## src/rtl/elevator_ctrl_if.sv

```systemverilog
// Request/status bundle between the per-floor request latches and the car controller.
// The controller drives the master side; the latch bank and observers sit on the slave side.
interface elevator_ctrl_if #(
    parameter int NUM_FLOORS = 3
);
    localparam int FW = $clog2(NUM_FLOORS);

    logic [NUM_FLOORS-1:0] req;
    logic [NUM_FLOORS-1:0] done;
    logic [FW-1:0]         cur_floor;
    logic                  moving_up;
    logic                  moving_down;
    logic                  door_open;

    modport master (
        input  req,
        output done, cur_floor, moving_up, moving_down, door_open
    );

    modport slave (
        output req,
        input  done, cur_floor, moving_up, moving_down, door_open
    );
endinterface

```

## src/rtl/elevator_ctrl.sv

```systemverilog
// SCAN elevator car controller: moves one floor per MOVE_CYCLES, opens the door at
// requested floors and returns a one-cycle done pulse to clear the matching request latch.
module elevator_ctrl #(
    parameter int NUM_FLOORS  = 3,
    parameter int MOVE_CYCLES = 4,
    parameter int DOOR_CYCLES = 3
) (
    input  logic            Clock,
    input  logic            Reset,
    elevator_ctrl_if.master bus
);
    localparam int FW   = $clog2(NUM_FLOORS);
    localparam int MAXC = (MOVE_CYCLES > DOOR_CYCLES) ? MOVE_CYCLES : DOOR_CYCLES;
    localparam int TW   = $clog2(MAXC + 1);

    localparam logic [TW-1:0] MOVE_LAST = TW'(MOVE_CYCLES - 1);
    localparam logic [TW-1:0] DOOR_LAST = TW'(DOOR_CYCLES - 1);

    typedef enum logic [1:0] {IDLE, MOVE_UP, MOVE_DOWN, DOOR} state_t;
    typedef enum logic       {DIR_UP, DIR_DOWN}              dir_t;

    state_t        state;
    dir_t          dir;
    logic [TW-1:0] timer;

    // Request summaries relative to the current floor and to the floor about to be reached.
    logic above, below, here;
    logic here_up, ahead_up, here_dn, ahead_dn;
    int   cur_i;

    function automatic logic [NUM_FLOORS-1:0] floor_bit(input logic [FW-1:0] f);
        logic [NUM_FLOORS-1:0] onehot;
        onehot = '0;
        for (int j = 0; j < NUM_FLOORS; j++) begin
            if (int'(f) == j) onehot[j] = 1'b1;
        end
        return onehot;
    endfunction

    // NOTE: every always_comb output gets a default before any condition, so no latch is inferred.
    always_comb begin
        cur_i    = int'(bus.cur_floor);
        above    = 1'b0;
        below    = 1'b0;
        here     = 1'b0;
        here_up  = 1'b0;
        ahead_up = 1'b0;
        here_dn  = 1'b0;
        ahead_dn = 1'b0;
        for (int j = 0; j < NUM_FLOORS; j++) begin
            if (j >  cur_i)     above    = above    | bus.req[j];
            if (j <  cur_i)     below    = below    | bus.req[j];
            if (j == cur_i)     here     = bus.req[j];
            if (j == cur_i + 1) here_up  = bus.req[j];
            if (j >  cur_i + 1) ahead_up = ahead_up | bus.req[j];
            if (j == cur_i - 1) here_dn  = bus.req[j];
            if (j <  cur_i - 1) ahead_dn = ahead_dn | bus.req[j];
        end
    end

    // NOTE: sequential state uses non-blocking assignments so every flop samples pre-edge values.
    always_ff @(posedge Clock or negedge Reset) begin
        if (!Reset) begin
            state           <= IDLE;
            dir             <= DIR_UP;
            timer           <= '0;
            bus.cur_floor   <= '0;
            bus.done        <= '0;
            bus.moving_up   <= 1'b0;
            bus.moving_down <= 1'b0;
            bus.door_open   <= 1'b0;
        end else begin
            bus.done <= '0;
            case (state)
                IDLE: begin
                    timer <= '0;
                    if (here) begin
                        state         <= DOOR;
                        bus.door_open <= 1'b1;
                        if (DOOR_LAST == '0) bus.done <= floor_bit(bus.cur_floor);
                    end else if (dir == DIR_UP && above) begin
                        state         <= MOVE_UP;
                        bus.moving_up <= 1'b1;
                    end else if (dir == DIR_DOWN && below) begin
                        state           <= MOVE_DOWN;
                        bus.moving_down <= 1'b1;
                    end else if (above) begin
                        state         <= MOVE_UP;
                        dir           <= DIR_UP;
                        bus.moving_up <= 1'b1;
                    end else if (below) begin
                        state           <= MOVE_DOWN;
                        dir             <= DIR_DOWN;
                        bus.moving_down <= 1'b1;
                    end
                end

                MOVE_UP: begin
                    if (timer == MOVE_LAST) begin
                        timer         <= '0;
                        bus.cur_floor <= bus.cur_floor + FW'(1);
                        if (here_up) begin
                            state         <= DOOR;
                            bus.moving_up <= 1'b0;
                            bus.door_open <= 1'b1;
                            if (DOOR_LAST == '0) bus.done <= floor_bit(bus.cur_floor + FW'(1));
                        end else if (!ahead_up) begin
                            // Requests withdrawn mid-trip: park and re-evaluate.
                            state         <= IDLE;
                            bus.moving_up <= 1'b0;
                        end
                    end else begin
                        timer <= timer + TW'(1);
                    end
                end

                MOVE_DOWN: begin
                    if (timer == MOVE_LAST) begin
                        timer         <= '0;
                        bus.cur_floor <= bus.cur_floor - FW'(1);
                        if (here_dn) begin
                            state           <= DOOR;
                            bus.moving_down <= 1'b0;
                            bus.door_open   <= 1'b1;
                            if (DOOR_LAST == '0) bus.done <= floor_bit(bus.cur_floor - FW'(1));
                        end else if (!ahead_dn) begin
                            state           <= IDLE;
                            bus.moving_down <= 1'b0;
                        end
                    end else begin
                        timer <= timer + TW'(1);
                    end
                end

                DOOR: begin
                    if (timer == DOOR_LAST) begin
                        state         <= IDLE;
                        timer         <= '0;
                        bus.door_open <= 1'b0;
                    end else begin
                        timer <= timer + TW'(1);
                        // done is registered, so it is raised on the edge entering the final door cycle.
                        if (timer + TW'(1) == DOOR_LAST) bus.done <= floor_bit(bus.cur_floor);
                    end
                end

                default: state <= IDLE;
            endcase
        end
    end
endmodule

```

## src/flat_wrapper.sv

```systemverilog
// flat-port wrapper written by rule: the top's interface ports become plain ports
module elevator_ctrl_flat 
#(
    parameter int NUM_FLOORS  = 3,
    parameter int MOVE_CYCLES = 4,
    parameter int DOOR_CYCLES = 3
)
  (Clock, Reset, bus_req, bus_done, bus_cur_floor, bus_moving_up, bus_moving_down, bus_door_open);
  elevator_ctrl_if #(.NUM_FLOORS(NUM_FLOORS)) bus_i ();
  input  logic Clock;
  input  logic Reset;
  input wire logic [$bits(bus_i.req)-1:0] bus_req;
  output wire logic [$bits(bus_i.done)-1:0] bus_done;
  output wire logic [$bits(bus_i.cur_floor)-1:0] bus_cur_floor;
  output wire logic [$bits(bus_i.moving_up)-1:0] bus_moving_up;
  output wire logic [$bits(bus_i.moving_down)-1:0] bus_moving_down;
  output wire logic [$bits(bus_i.door_open)-1:0] bus_door_open;
  assign bus_i.req = bus_req;
  assign bus_done = bus_i.done;
  assign bus_cur_floor = bus_i.cur_floor;
  assign bus_moving_up = bus_i.moving_up;
  assign bus_moving_down = bus_i.moving_down;
  assign bus_door_open = bus_i.door_open;
  elevator_ctrl #(.NUM_FLOORS(NUM_FLOORS), .MOVE_CYCLES(MOVE_CYCLES), .DOOR_CYCLES(DOOR_CYCLES)) u_core (.Clock(Clock), .Reset(Reset), .bus(bus_i));
endmodule
```

## config.mk

```make
export PLATFORM = asap7
export DESIGN_NAME = elevator_ctrl_flat
export DESIGN_NICKNAME = d
export VERILOG_FILES = /design/src/rtl/elevator_ctrl_if.sv /design/src/rtl/elevator_ctrl.sv /design/src/flat_wrapper.sv
export SDC_FILE = /design/constraint.sdc
export NUM_CORES = 1
export LEC_CHECK = 0
export CORE_ASPECT_RATIO = 1.25
export CORE_UTILIZATION = 40
export CORNER = BC
export CTS_CLUSTER_DIAMETER = 5
export DETAILED_ROUTE_END_ITERATION = 10
export DONT_BUFFER_PORTS = 1
export HOLD_SLACK_MARGIN = 2.0
export PLACE_DENSITY = 0.66
export SLEW_MARGIN = 5
export SYNTH_ARGS = -nofsm -noshare
export SYNTH_HDL_FRONTEND = slang
export SYNTH_SLANG_ARGS = --single-unit
```

## constraint.sdc

```tcl
# times in ps, capacitances in fF
create_clock -name Clock -period 273 [get_ports Clock]
set_input_delay 27.3 -clock Clock [delete_from_list [all_inputs] [get_ports Clock]]
set_output_delay 27.3 -clock Clock [all_outputs]
set_load 2 [all_outputs]
```

==> summary.txt, run 1 <==
Setup path
  – Worst Path Buf+Inv: 1
  – Worst Setup End Kind: register
  – Worst setup path startpoint: u_core.bus.cur_floor[1]
  – WS Path Type: reg -> reg
  – CP Depth: 6
  – Crit path max-delay family: flip-flops
  – Slowest cell on crit path: DFFASRHQNx1
  – CP startpoint kind: register
  – WP data arrival: 227 ps
  – CP peak stage delay: 71 ps
  – Worst-path fanout max: 12
  – R2R Path End: u_core.state[0]
  – R2R Setup Slk: 75 ps
  – Crit-path cells: INVx2 > NAND2x1 > OAI21x1 > AO21x1 > OR5x1 > OA21x2
  – CP required: 302 ps
  – End of the critical path: u_core.state[0]
  – Worst R2R Start: u_core.bus.cur_floor[1]
  – Worst R2R Path Depth: 6

Logic synthesis
  – Synth cell types: 32
  – Syn_area_per_cell: 0.127 um2
  – Cell Area, Synth: 14.5 um2
  – Post-synth ARST share: 1.00
  – Synthesized flop and latch total: 14
  – Post-Synthesis Cells: 114
  – Sequential area share after synthesis: 0.366
  – Ys Warns: 1
  – Post-synth top flop: DFFASRHQNx1

Clocking
  – Root buffer cell: BUFx2
  – Cts bufs inserted: 3
  – Worst skew pair latency: 32 ps
  – Clock Sinks: 14
  – Clk buf depth: 2
  – CTS tree: built
  – Clk slew on worst S/H paths: 20 ps
  – H-Tree Depth: 1
  – Post-CTS Setup Repair Bufs: 0

Floorplanning
  – Cell row count: 24
  – Chip Height: 8.73 um
  – Core area: 34.6 um2
  – Die area: 64.4 um2
  – Initial Util: 0.418
  – I/O pin cnt: 13
  – Die X: 7.38 um

GRT
  – First-pass GRT wire length: 434 um
  – GRT Total Usage: 0.0534
  – Vias in the first global route: 933
  – Global route overflow: 0
  – Largest net degree at the start of global routing: 15

STA
  – Crit share post-route: 0.725
  – Max Slew Vio Count: 0
  – Rel. slew slack: 0.768
  – Post-route setup slack: 75.1 ps
  – Final setup vio count: 0
  – Final number of hold-violating endpoints: 0
  – Worst slew pin tran: 74.4 ps
  – Fmax: 5.05 GHz
  – Final Skew: 2.09 ps
  – RSZ-0062 raised after global routing: false
  – Setup TNS: 0 ps
  – Period minus WS final: 198 ps

Cells and area
  – Fin area: 16.5 um2
  – Layout filler cell count: 177
  – Antenna diode count: 0
  – Final net count: 134
  – Final core utilization: 0.477
  – Area growth, synth to finish: 14.0%
  – Share of cells above drive strength 1: 0.273

Placed design
  – # port buffers: 0
  – HPWL after DPL: 202 um
  – Routability cong.: 0.493
  – Pre-CTS setup slack: 79.6 ps
  – Placed Area: 16.0 um2

Flow run
  – Max cap viols: 0

Power and ir drop
  – Sequential share of power: 0.336
  – Gate power share: 0.557
  – Total power: 0.000537 W
  – Maximum VDD drop: 10.0 mV
  – Clock power frac: 0.107
  – LEAKAGE: 7.92 nW
  – Sw Ratio: 0.439
  – Internal Power: 0.000301 W
  – Net Switching: 0.000235 W
  – PwrDens: 32,500 nW/um2

Drt
  – Routed wire per std cell: 1.48 um
  – Drt total wl: 260 um
  – Vias per inst: 5.89
  – Iter 0 DRT Violations: 21
  – DR vias: 1,037
  – DRC viols: 0
  – DRT Pass-1 Iters: 4
  – Detail Route Antenna Nets: 0

Min path
  – Hold Crit Class: in -> async

Run status
  – Status: finished clean
state kept, by name, summed over array words and instances, names as in the netlist:
name,count
u_core.bus.door_open,1
u_core.timer,3
u_core.state,2
u_core.bus.moving_down,1
u_core.bus.cur_floor,2
u_core.dir,1
u_core.bus.done,3
u_core.bus.moving_up,1
per-layer routing:
layer  up-vias  track usage  routed length (um)
M1         405            -                   -
M2         577        0.111                  98
M3          48        0.108                 133
M4           7       0.0209                  20
M5           0       0.0205                   8
M6           0            0                   0
M7           -            0                   0
Yosys cell counts, types with 3 or more instances:
| library cell | count | area (um2) |
|---|---|---|
| INVx1 | 16 | 0.700 |
| DFFASRHQNx1 | 14 | 5.31 |
| OA21x2 | 12 | 1.22 |
| AO21x1 | 10 | 0.875 |
| NAND2x1 | 10 | 0.875 |
| AND3x1 | 6 | 0.525 |
| AOI21x1 | 5 | 0.583 |
| AND2x2 | 4 | 0.350 |
| AND4x1 | 4 | 0.408 |
| OR3x1 | 4 | 0.350 |
| AO32x1 | 3 | 0.350 |
| BUFx2 | 3 | 0.219 |
power by group through the flow:
stage	logic [W]	clock network, W	registers, W
after floorplan	0.000324	0	0.000145
after global placement	0.000295	0	0.000182
after detailed placement	0.000296	0	0.000183
after CTS	0.000299	0.0000582	0.000180
after global routing	0.000313	0.0000599	0.000183
final	0.000299	0.0000577	0.000180
through the flow:
step,instances,hold slack [ps]
floorplan,127,10.4
global placement,170,10.8
detailed placement,170,10.8
CTS,176,9.65
global route,176,9.43
finish,176,10.0
cell type report:
class / count / area, um2 / area share
clock buffer: 4 / 0.394 / 0.0238
inverter: 19 / 0.919 / 0.0556
multi-input combinational: 75 / 7.74 / 0.469
sequential: 14 / 5.31 / 0.321
tap: 48 / 1.40 / 0.0847
tie: 14 / 0.612 / 0.0371
timing repair buffer: 2 / 0.146 / 0.00883
worst min-delay path by stage:
stage / from / to / slack [ps]
floorplan: Reset / u_core.bus.cur_floor[0] / 10
global placement: Reset / u_core.bus.done[2] / 11
detailed placement: Reset / u_core.bus.done[2] / 11
CTS: Reset / u_core.bus.done[2] / 10
global route: Reset / u_core.timer[1] / 9
finish: Reset / u_core.timer[0] / 10
what timing repair did:
action | in CTS | in global routing
hold buffers | 2 | 0
endpoints found under the hold margin | 14 | 0
resized for setup | 0 | 0
cells in the final DEF (no fill, tap or decap):
master / n
BUFx2: 5
OA22x2: 2
OR5x1: 1
OA21x2: 12
NOR3x1: 1
XNOR2x2: 2
AO32x1: 3
AOI21x1: 5
OR3x4: 1
INVx1: 16
AND2x2: 4
OAI22x1: 1
AND4x1: 4
OR3x1: 4
INVx4: 1
OAI21x1: 2
BUFx8: 1
AO221x1: 1
INVx2: 1
AND2x4: 1
DFFASRHQNx1: 14
NOR2x1: 1
AND4x2: 1
OA211x2: 1
NAND2x1: 10
AO21x1: 10
INVx3: 1
OR3x2: 1
AND3x1: 6
OR2x2: 1
TIEHIx1: 14
kinds of logic after synthesis:
| kind of cell | Yosys count | share of synthesized area |
|---|---|---|
| compound gates | 37 | 0.274 |
| flops | 14 | 0.366 |
| other cells | 1 | 0.00302 |
| buf+inv | 24 | 0.0966 |
| xor+xnor | 2 | 0.0221 |
| simple gates | 36 | 0.238 |
Power figures use the tool's default switching activity.
==> run 2, diff against run 1 <==
--- a/config.mk
+++ b/config.mk
@@ -12,7 +12,7 @@
 export DETAILED_ROUTE_END_ITERATION = 10
 export DONT_BUFFER_PORTS = 1
 export HOLD_SLACK_MARGIN = 2.0
-export PLACE_DENSITY = 0.66
+export PLACE_DENSITY = 0.68
 export SLEW_MARGIN = 5
 export SYNTH_ARGS = -nofsm -noshare
 export SYNTH_HDL_FRONTEND = slang
==> constraint.sdc (replaced) <==
# times in ps, capacitances in fF
create_clock -name Clock -period 170 [get_ports Clock]
set_input_delay 17 -clock Clock [delete_from_list [all_inputs] [get_ports Clock]]
set_output_delay 17 -clock Clock [all_outputs]
set_load 2 [all_outputs]
==> run 2 against run 1 <==
  * The flow now finishes with violations (negative setup slack)
  * Cell count is 15% higher
  * Largest cell class unchanged
  * Critical path depth did not move
  * Sequential power is 33% higher
  * Clock power rose by 59%
  * Worst setup slack lost 76 ps
  * Clock skew about the same
==> summary.txt, run 2 (synthesized netlist as in run 1, its figures left out) <==
Clocking
  – Root buffer cell: BUFx2 (unchanged)
  – Clock Sinks: 14 (unchanged)
  – Cts bufs inserted: 3 (unchanged)
  – Clk slew on worst S/H paths: 19 ps (was 20 ps)
  – Worst skew pair latency: 31 ps (was 32 ps)
  – Clk buf depth: 2 (unchanged)
  – H-Tree Depth: 1 (unchanged)
  – CTS tree: built (unchanged)

Run status
  – Status: finished with violations (was finished clean)
  – Violated checks: negative setup slack

STA
  – Post-route setup slack: -1.27 ps (was 75.1 ps)
  – Max Slew Vio Count: 0 (unchanged)
  – Rel. slew slack: 0.862 (was 0.768)
  – Crit share post-route: 1.01 (was 0.725)
  – Worst slew pin tran: 44.2 ps (was 74.4 ps)
  – Final setup vio count: 2 (was 0)
  – Setup TNS: -2.28 ps (was 0 ps)
  – Period minus WS final: 171 ps (was 198 ps)
  – RSZ-0062 raised after global routing: true (was false)
  – Final number of hold-violating endpoints: 0 (unchanged)
  – Final Skew: 2.08 ps (was 2.09 ps)
  – Fmax: 5.84 GHz (was 5.05 GHz)

Drt
  – M3 wire len: 155 um (was 133 um)
  – Iter 0 DRT Violations: 21 (unchanged)
  – Routed wire per std cell: 1.40 um (was 1.48 um)
  – WL M4: 20 um (unchanged)
  – Detail Route Antenna Nets: 0 (unchanged)
  – Vias per inst: 5.62 (was 5.89)
  – DRC viols: 0 (unchanged)
  – DR vias: 1,140 (was 1,037)
  – DRT Pass-1 Iters: 2 (was 4)
  – DRT M2 WL: 100 um (was 98 um)
  – Drt total wl: 285 um (was 260 um)

GRT
  – GRT Total Usage: 0.0584 (was 0.0534)
  – Vias in the first global route: 1,103 (was 933)
  – First-pass GRT wire length: 470 um (was 434 um)
  – Largest net degree at the start of global routing: 15 (unchanged)
  – Global route overflow: 0 (unchanged)

Flow run
  – Max cap viols: 0 (unchanged)

Power and ir drop
  – PwrDens: 55,100 nW/um2 (was 32,500 nW/um2)
  – Total power: 0.00105 W (was 0.000537 W)
  – Maximum VDD drop: 19.6 mV (was 10.0 mV)
  – LEAKAGE: 10.1 nW (was 7.92 nW)

Setup path
  – WP data arrival: 190 ps (was 227 ps)
  – CP startpoint kind: register (unchanged)
  – WS Path Type: reg -> reg (unchanged)
  – Worst-path fanout max: 6 (was 12)
  – CP required: 189 ps (was 302 ps)
  – Worst Setup End Kind: register (unchanged)

Floorplanning
  – Die X: 7.38 um (unchanged)
  – I/O pin cnt: 13 (unchanged)
  – Cell row count: 24 (unchanged)
  – Chip Height: 8.73 um (unchanged)
  – Initial Util: 0.418 (unchanged)
  – Core area: 34.6 um2 (unchanged)
  – Die area: 64.4 um2 (unchanged)

Cells and area
  – Most common cell after layout, fill and taps aside: BUFx3 (was INVx1)
  – Share of cells above drive strength 1: 0.400 (was 0.273)
  – Final net count: 161 (was 134)
  – Register Area: 5.31 um2 (unchanged)
  – Layout filler cell count: 190 (was 177)
  – Area growth, synth to finish: 31.5% (was 14.0%)
  – Multi-input gate area: 7.74 um2 (unchanged)
  – Antenna diode count: 0 (unchanged)
  – Fin area: 19.1 um2 (was 16.5 um2)
  – Largest registers: u_core.bus.done x3, u_core.timer x3 (unchanged)
  – Most frequent cells in the layout: BUFx3, INVx1, DFFASRHQNx1, TIEHIx1, OA21x2 (was INVx1, DFFASRHQNx1, TIEHIx1)

Placed design
  – Placed Area: 18.0 um2 (was 16.0 um2)
  – # port buffers: 0 (unchanged)
  – Routability cong.: 0.506 (was 0.493)
  – HPWL after DPL: 226 um (was 202 um)

Min path
  – Hold Crit Class: in -> async (unchanged)
## run 2: area by class of cell
cell class	instances	share of cell area
clock buffer	4	0.0207
inverter	19	0.0490
multi-input combinational	75	0.406
sequential	14	0.278
tap	48	0.0735
tie	14	0.0321
timing repair buffer	29	0.140
## run 2: report_power, final
| group | switching (W) | total, W | leakage (nW) | internal (W) |
|---|---|---|---|---|
| combinational | 0.000331 | 0.000720 | 8.25 | 0.000389 |
| clock | 0.0000416 | 0.0000917 | 0.283 | 0.0000502 |
| sequential | 0.0000472 | 0.000239 | 1.60 | 0.000191 |
| total | 0.000420 | 0.00105 | 10.1 | 0.000630 |
## run 2: worst max-delay path, stage by stage, from the launching register on
cell	delay, ps
DFFASRHQNx1	58
AND2x2	23
AOI21x1	9
OA22x2	21
NAND2x1	8
AND4x1	22
OA21x2	15
## run 2: per-layer routing
metal | track usage | share of wire | vias to the layer above
M6 | 0 | 0 | 0
M3 | 0.128 | 0.54 | 51
M1 | - | - | 459
M7 | 0 | 0 | -
M4 | 0.0135 | 0.070 | 9
M5 | 0.0250 | 0.032 | 0
M2 | 0.114 | 0.35 | 621
## run 2: timing repair
action	4_1_cts	5_1_grt
setup buffers	5	0
endpoints found under the hold margin	14	0
setup endpoints to repair	3	5
hold buffers	3	0
pin swaps	4	7
gates resized for setup	0	1
## run 2: final timing paths
kind	from	to	slack (ps)	cells past startpoint
setup / recovery	u_core.bus.cur_floor[1]	u_core.bus.door_open	-1	6
hold / removal	Reset	u_core.dir	11	3
setup reg to reg	u_core.bus.cur_floor[1]	u_core.bus.door_open	-1	6
hold reg to reg	u_core.bus.door_open	u_core.bus.door_open	55	2
max in group asynchronous	Reset	u_core.timer[1]	148	3
min in group Clock	bus_req[2]	u_core.dir	15	3
## run 2: stage by stage
| step | setup WS [ps] | hold slack, ps | instances | utilization |
|---|---|---|---|---|
| CTS | -0.642 | 12.4 | 203 | 0.550 |
| finish | -1.27 | 10.9 | 203 | 0.550 |
| detailed placement | -2.98 | 0.455 | 191 | 0.519 |
| global placement | -1.65 | 0.450 | 191 | 0.519 |
| global route | -5.69 | 12.0 | 203 | 0.550 |
| floorplan | -3.41 | 0.0965 | 127 | - |
==> run 3, diff against run 2 <==
--- a/config.mk
+++ b/config.mk
@@ -12,8 +12,9 @@
 export DETAILED_ROUTE_END_ITERATION = 10
 export DONT_BUFFER_PORTS = 1
 export HOLD_SLACK_MARGIN = 2.0
-export PLACE_DENSITY = 0.68
+export PLACE_DENSITY = 0.56
 export SLEW_MARGIN = 5
 export SYNTH_ARGS = -nofsm -noshare
 export SYNTH_HDL_FRONTEND = slang
 export SYNTH_SLANG_ARGS = --single-unit
+export TNS_END_PERCENT = 5
==> run 3 against run 2 <==
  * The run now ends clean
  * Clock-buffer cell count shrank 1
  * Worst hold slack lost 8.5 ps
  * Register-to-register slack is essentially flat
  * Sequential power is essentially flat
  * Global-route usage grew 0.30 points
  * Critical path depth grew 1
  * Routed wire length grew 6.0%
  * Worst setup slack gained 1.4 ps
  * Maximum frequency grew 0.81%
  * Design area shrank 2.7%
  * Clock power shrank 32%
  * Critical path type unchanged
  * Largest cell class unchanged
==> summary.txt, run 3 (synthesized netlist as in run 1, its figures left out) <==
Setup path
  – Slowest cell on crit path: DFFASRHQNx1 (unchanged)
  – Worst R2R Start: u_core.bus.cur_floor[0] (was u_core.bus.cur_floor[1])
  – CP dominant cell by count: AO21x1
  – WP data arrival: 197 ps (was 190 ps)
  – CP peak stage delay: 44 ps (was 58 ps)
  – CP startpoint kind: register (unchanged)
  – Worst setup path startpoint: u_core.bus.cur_floor[0] (was u_core.bus.cur_floor[1])
  – Worst-path fanout max: 4 (was 6)
  – WS Path Type: reg -> reg (unchanged)
  – Crit-path cells: BUFx6f > AND2x4 > AO21x1 > AND4x1 > AO21x1 > OR5x1 > OA21x2 (was AND2x2 > AOI21x1 > OA22x2 > NAND2x1 > AND4x1 > OA21x2)
  – Worst Setup End Kind: register (unchanged)
  – CP required: 197 ps (was 189 ps)

Power and ir drop
  – Sw Ratio: 0.416 (was 0.400)
  – LEAKAGE: 9.64 nW (was 10.1 nW)
  – Internal Power: 0.000579 W (was 0.000630 W)
  – Gate power share: 0.696 (was 0.686)
  – Clock power frac: 0.063 (was 0.087)
  – Sequential share of power: 0.241 (was 0.227)
  – Net Switching: 0.000413 W (was 0.000420 W)
  – PwrDens: 53,500 nW/um2 (was 55,100 nW/um2)
  – Maximum VDD drop: 17.3 mV (was 19.6 mV)

Cells and area
  – Fin area: 18.5 um2 (was 19.1 um2)
  – Layout filler cell count: 198 (was 190)
  – Most common cell after layout, fill and taps aside: BUFx3 (unchanged)
  – Share of cells above drive strength 1: 0.391 (was 0.400)
  – Final net count: 158 (was 161)
  – Largest registers: u_core.bus.done x3, u_core.timer x3 (unchanged)
  – Antenna diode count: 0 (unchanged)
  – Most frequent cells in the layout: BUFx3, INVx1, DFFASRHQNx1, TIEHIx1, OA21x2 (unchanged)
  – Area growth, synth to finish: 28.0% (was 31.5%)

Floorplanning
  – Cell row count: 24 (unchanged)
  – Chip Height: 8.73 um (unchanged)
  – I/O pin cnt: 13 (unchanged)
  – Core area: 34.6 um2 (unchanged)
  – Initial Util: 0.418 (unchanged)
  – Die area: 64.4 um2 (unchanged)
  – Die X: 7.38 um (unchanged)

Drt
  – Drt total wl: 302 um (was 285 um)
  – Routed wire per std cell: 1.52 um (was 1.40 um)
  – DRC viols: 0 (unchanged)
  – Vias per inst: 5.69 (was 5.62)
  – Detail Route Antenna Nets: 0 (unchanged)
  – DR vias: 1,132 (was 1,140)
  – Iter 0 DRT Violations: 14 (was 21)
  – DRT Pass-1 Iters: 3 (was 2)

GRT
  – First-pass GRT wire length: 491 um (was 470 um)
  – GRT Total Usage: 0.0614 (was 0.0584)
  – Largest net degree at the start of global routing: 12 (was 15)
  – Vias in the first global route: 1,048 (was 1,103)
  – Global route overflow: 0 (unchanged)

STA
  – Period minus WS final: 170 ps (was 171 ps)
  – RSZ-0062 raised after global routing: true (unchanged)
  – Crit share post-route: 0.999 (was 1.01)
  – Max Slew Vio Count: 0 (unchanged)
  – Final Skew: 2.48 ps (was 2.08 ps)
  – Setup TNS: 0 ps (was -2.28 ps)
  – Final setup vio count: 0 (was 2)
  – Fmax: 5.89 GHz (was 5.84 GHz)
  – Final number of hold-violating endpoints: 0 (unchanged)
  – Rel. slew slack: 0.877 (was 0.862)
  – Worst slew pin tran: 39.2 ps (was 44.2 ps)

Clocking
  – CTS tree: built (unchanged)
  – Root buffer cell: BUFx2 (unchanged)
  – Clk buf depth: 2 (unchanged)
  – H-Tree Depth: 1 (unchanged)
  – Clk slew on worst S/H paths: 19 ps (about the same)
  – Worst skew pair latency: 31 ps (about the same)
  – Clock Sinks: 14 (unchanged)
  – Cts bufs inserted: 3 (unchanged)

Placed design
  – HPWL after DPL: 248 um (was 226 um)
  – # port buffers: 0 (unchanged)
  – Routability cong.: 0.499 (was 0.506)
  – Placed Area: 17.9 um2 (was 18.0 um2)

Flow run
  – Max cap viols: 0 (unchanged)

Run status
  – Status: finished clean (was finished with violations)

Min path
  – Hold Crit Class: in -> async (unchanged)
==> run 3: changes by cell type in the layout (fill, tap and decap cells not counted) <==
cell	before	now
BUFx3	23	20
INVx2	1	2
BUFx2	6	7
BUFx8	1	0
INVx4	0	1
INVx1	16	15
INVx5	1	0
BUFx6f	3	2
==> run 3: layout make-up <==
| class | instances | area [um2] | area share |
|---|---|---|---|
| Tap cell | 48 | 1.40 | 0.0755 |
| Sequential cell | 14 | 5.31 | 0.286 |
| Timing Repair Buffer | 26 | 2.33 | 0.126 |
| Multi-Input combinational cell | 75 | 7.74 | 0.417 |
| Clock buffer | 3 | 0.219 | 0.0118 |
| Tie cell | 14 | 0.612 | 0.0330 |
| Inverter | 19 | 0.933 | 0.0503 |
==> run 3: layer usage <==
| layer | wire length (um) | GRT usage | vias up | share of wire |
|---|---|---|---|---|
| M1 | - | - | 452 | - |
| M7 | 0 | 0 | - | 0 |
| M4 | 28 | 0.0162 | 7 | 0.093 |
| M3 | 151 | 0.121 | 63 | 0.50 |
| M6 | 0 | 0 | 0 | 0 |
| M2 | 117 | 0.147 | 610 | 0.39 |
| M5 | 5 | 0.0141 | 0 | 0.017 |
==> run 3: worst paths after layout <==
path / slack, ps / endpoint / cells past startpoint
max: 0.1 / u_core.state[0] / 7
min: 2 / u_core.dir / 3
max reg2reg: 0.1 / u_core.state[0] / 7
min reg2reg: 55 / u_core.bus.door_open / 2
max in group asynchronous: 130 / u_core.bus.door_open / 4
min in group Clock: 17 / u_core.dir / 3
==> run 3: worst max-delay path: cells and delay by family, from the launching register on <==
kind	cells	cell delay, ps
AO/OA/AOI/OAI	3	49
buffers and inverters	1	17
flip-flops	1	44
AND/OR/NAND/NOR	3	54
==> run 3: power groups by stage <==
stage | sequential, W | clock, W | combinational (W)
final | 0.000239 | 0.0000628 | 0.000690
after global placement | 0.000241 | 0 | 0.000677
after floorplan | 0.000233 | 0 | 0.000521
after global routing | 0.000242 | 0.0000667 | 0.000719
after detailed placement | 0.000241 | 0 | 0.000678
after CTS | 0.000239 | 0.0000640 | 0.000692
==> run 3: repair_timing <==
action,4_1_cts,5_1_grt
hold buffers,4,0
setup buffers,1,0
cloned,0,0
endpoints found under the setup margin,3,3
gates resized for setup,1,0
hold endpoints to repair,14,0
pin swaps,2,1
==> run 3: stage by stage <==
stage                util  hold slack, ps  power, W  worst slack, ps  std cells
floorplan               -          0.0965  0.000754            -3.41        127
global placement    0.518           0.392  0.000917            0.640        191
detailed placement  0.518           0.437  0.000919           -0.301        191
CTS                 0.535            2.15  0.000995            0.528        199
global route        0.535            2.54   0.00103            -4.46        199
finish              0.535            2.44  0.000991            0.104        199
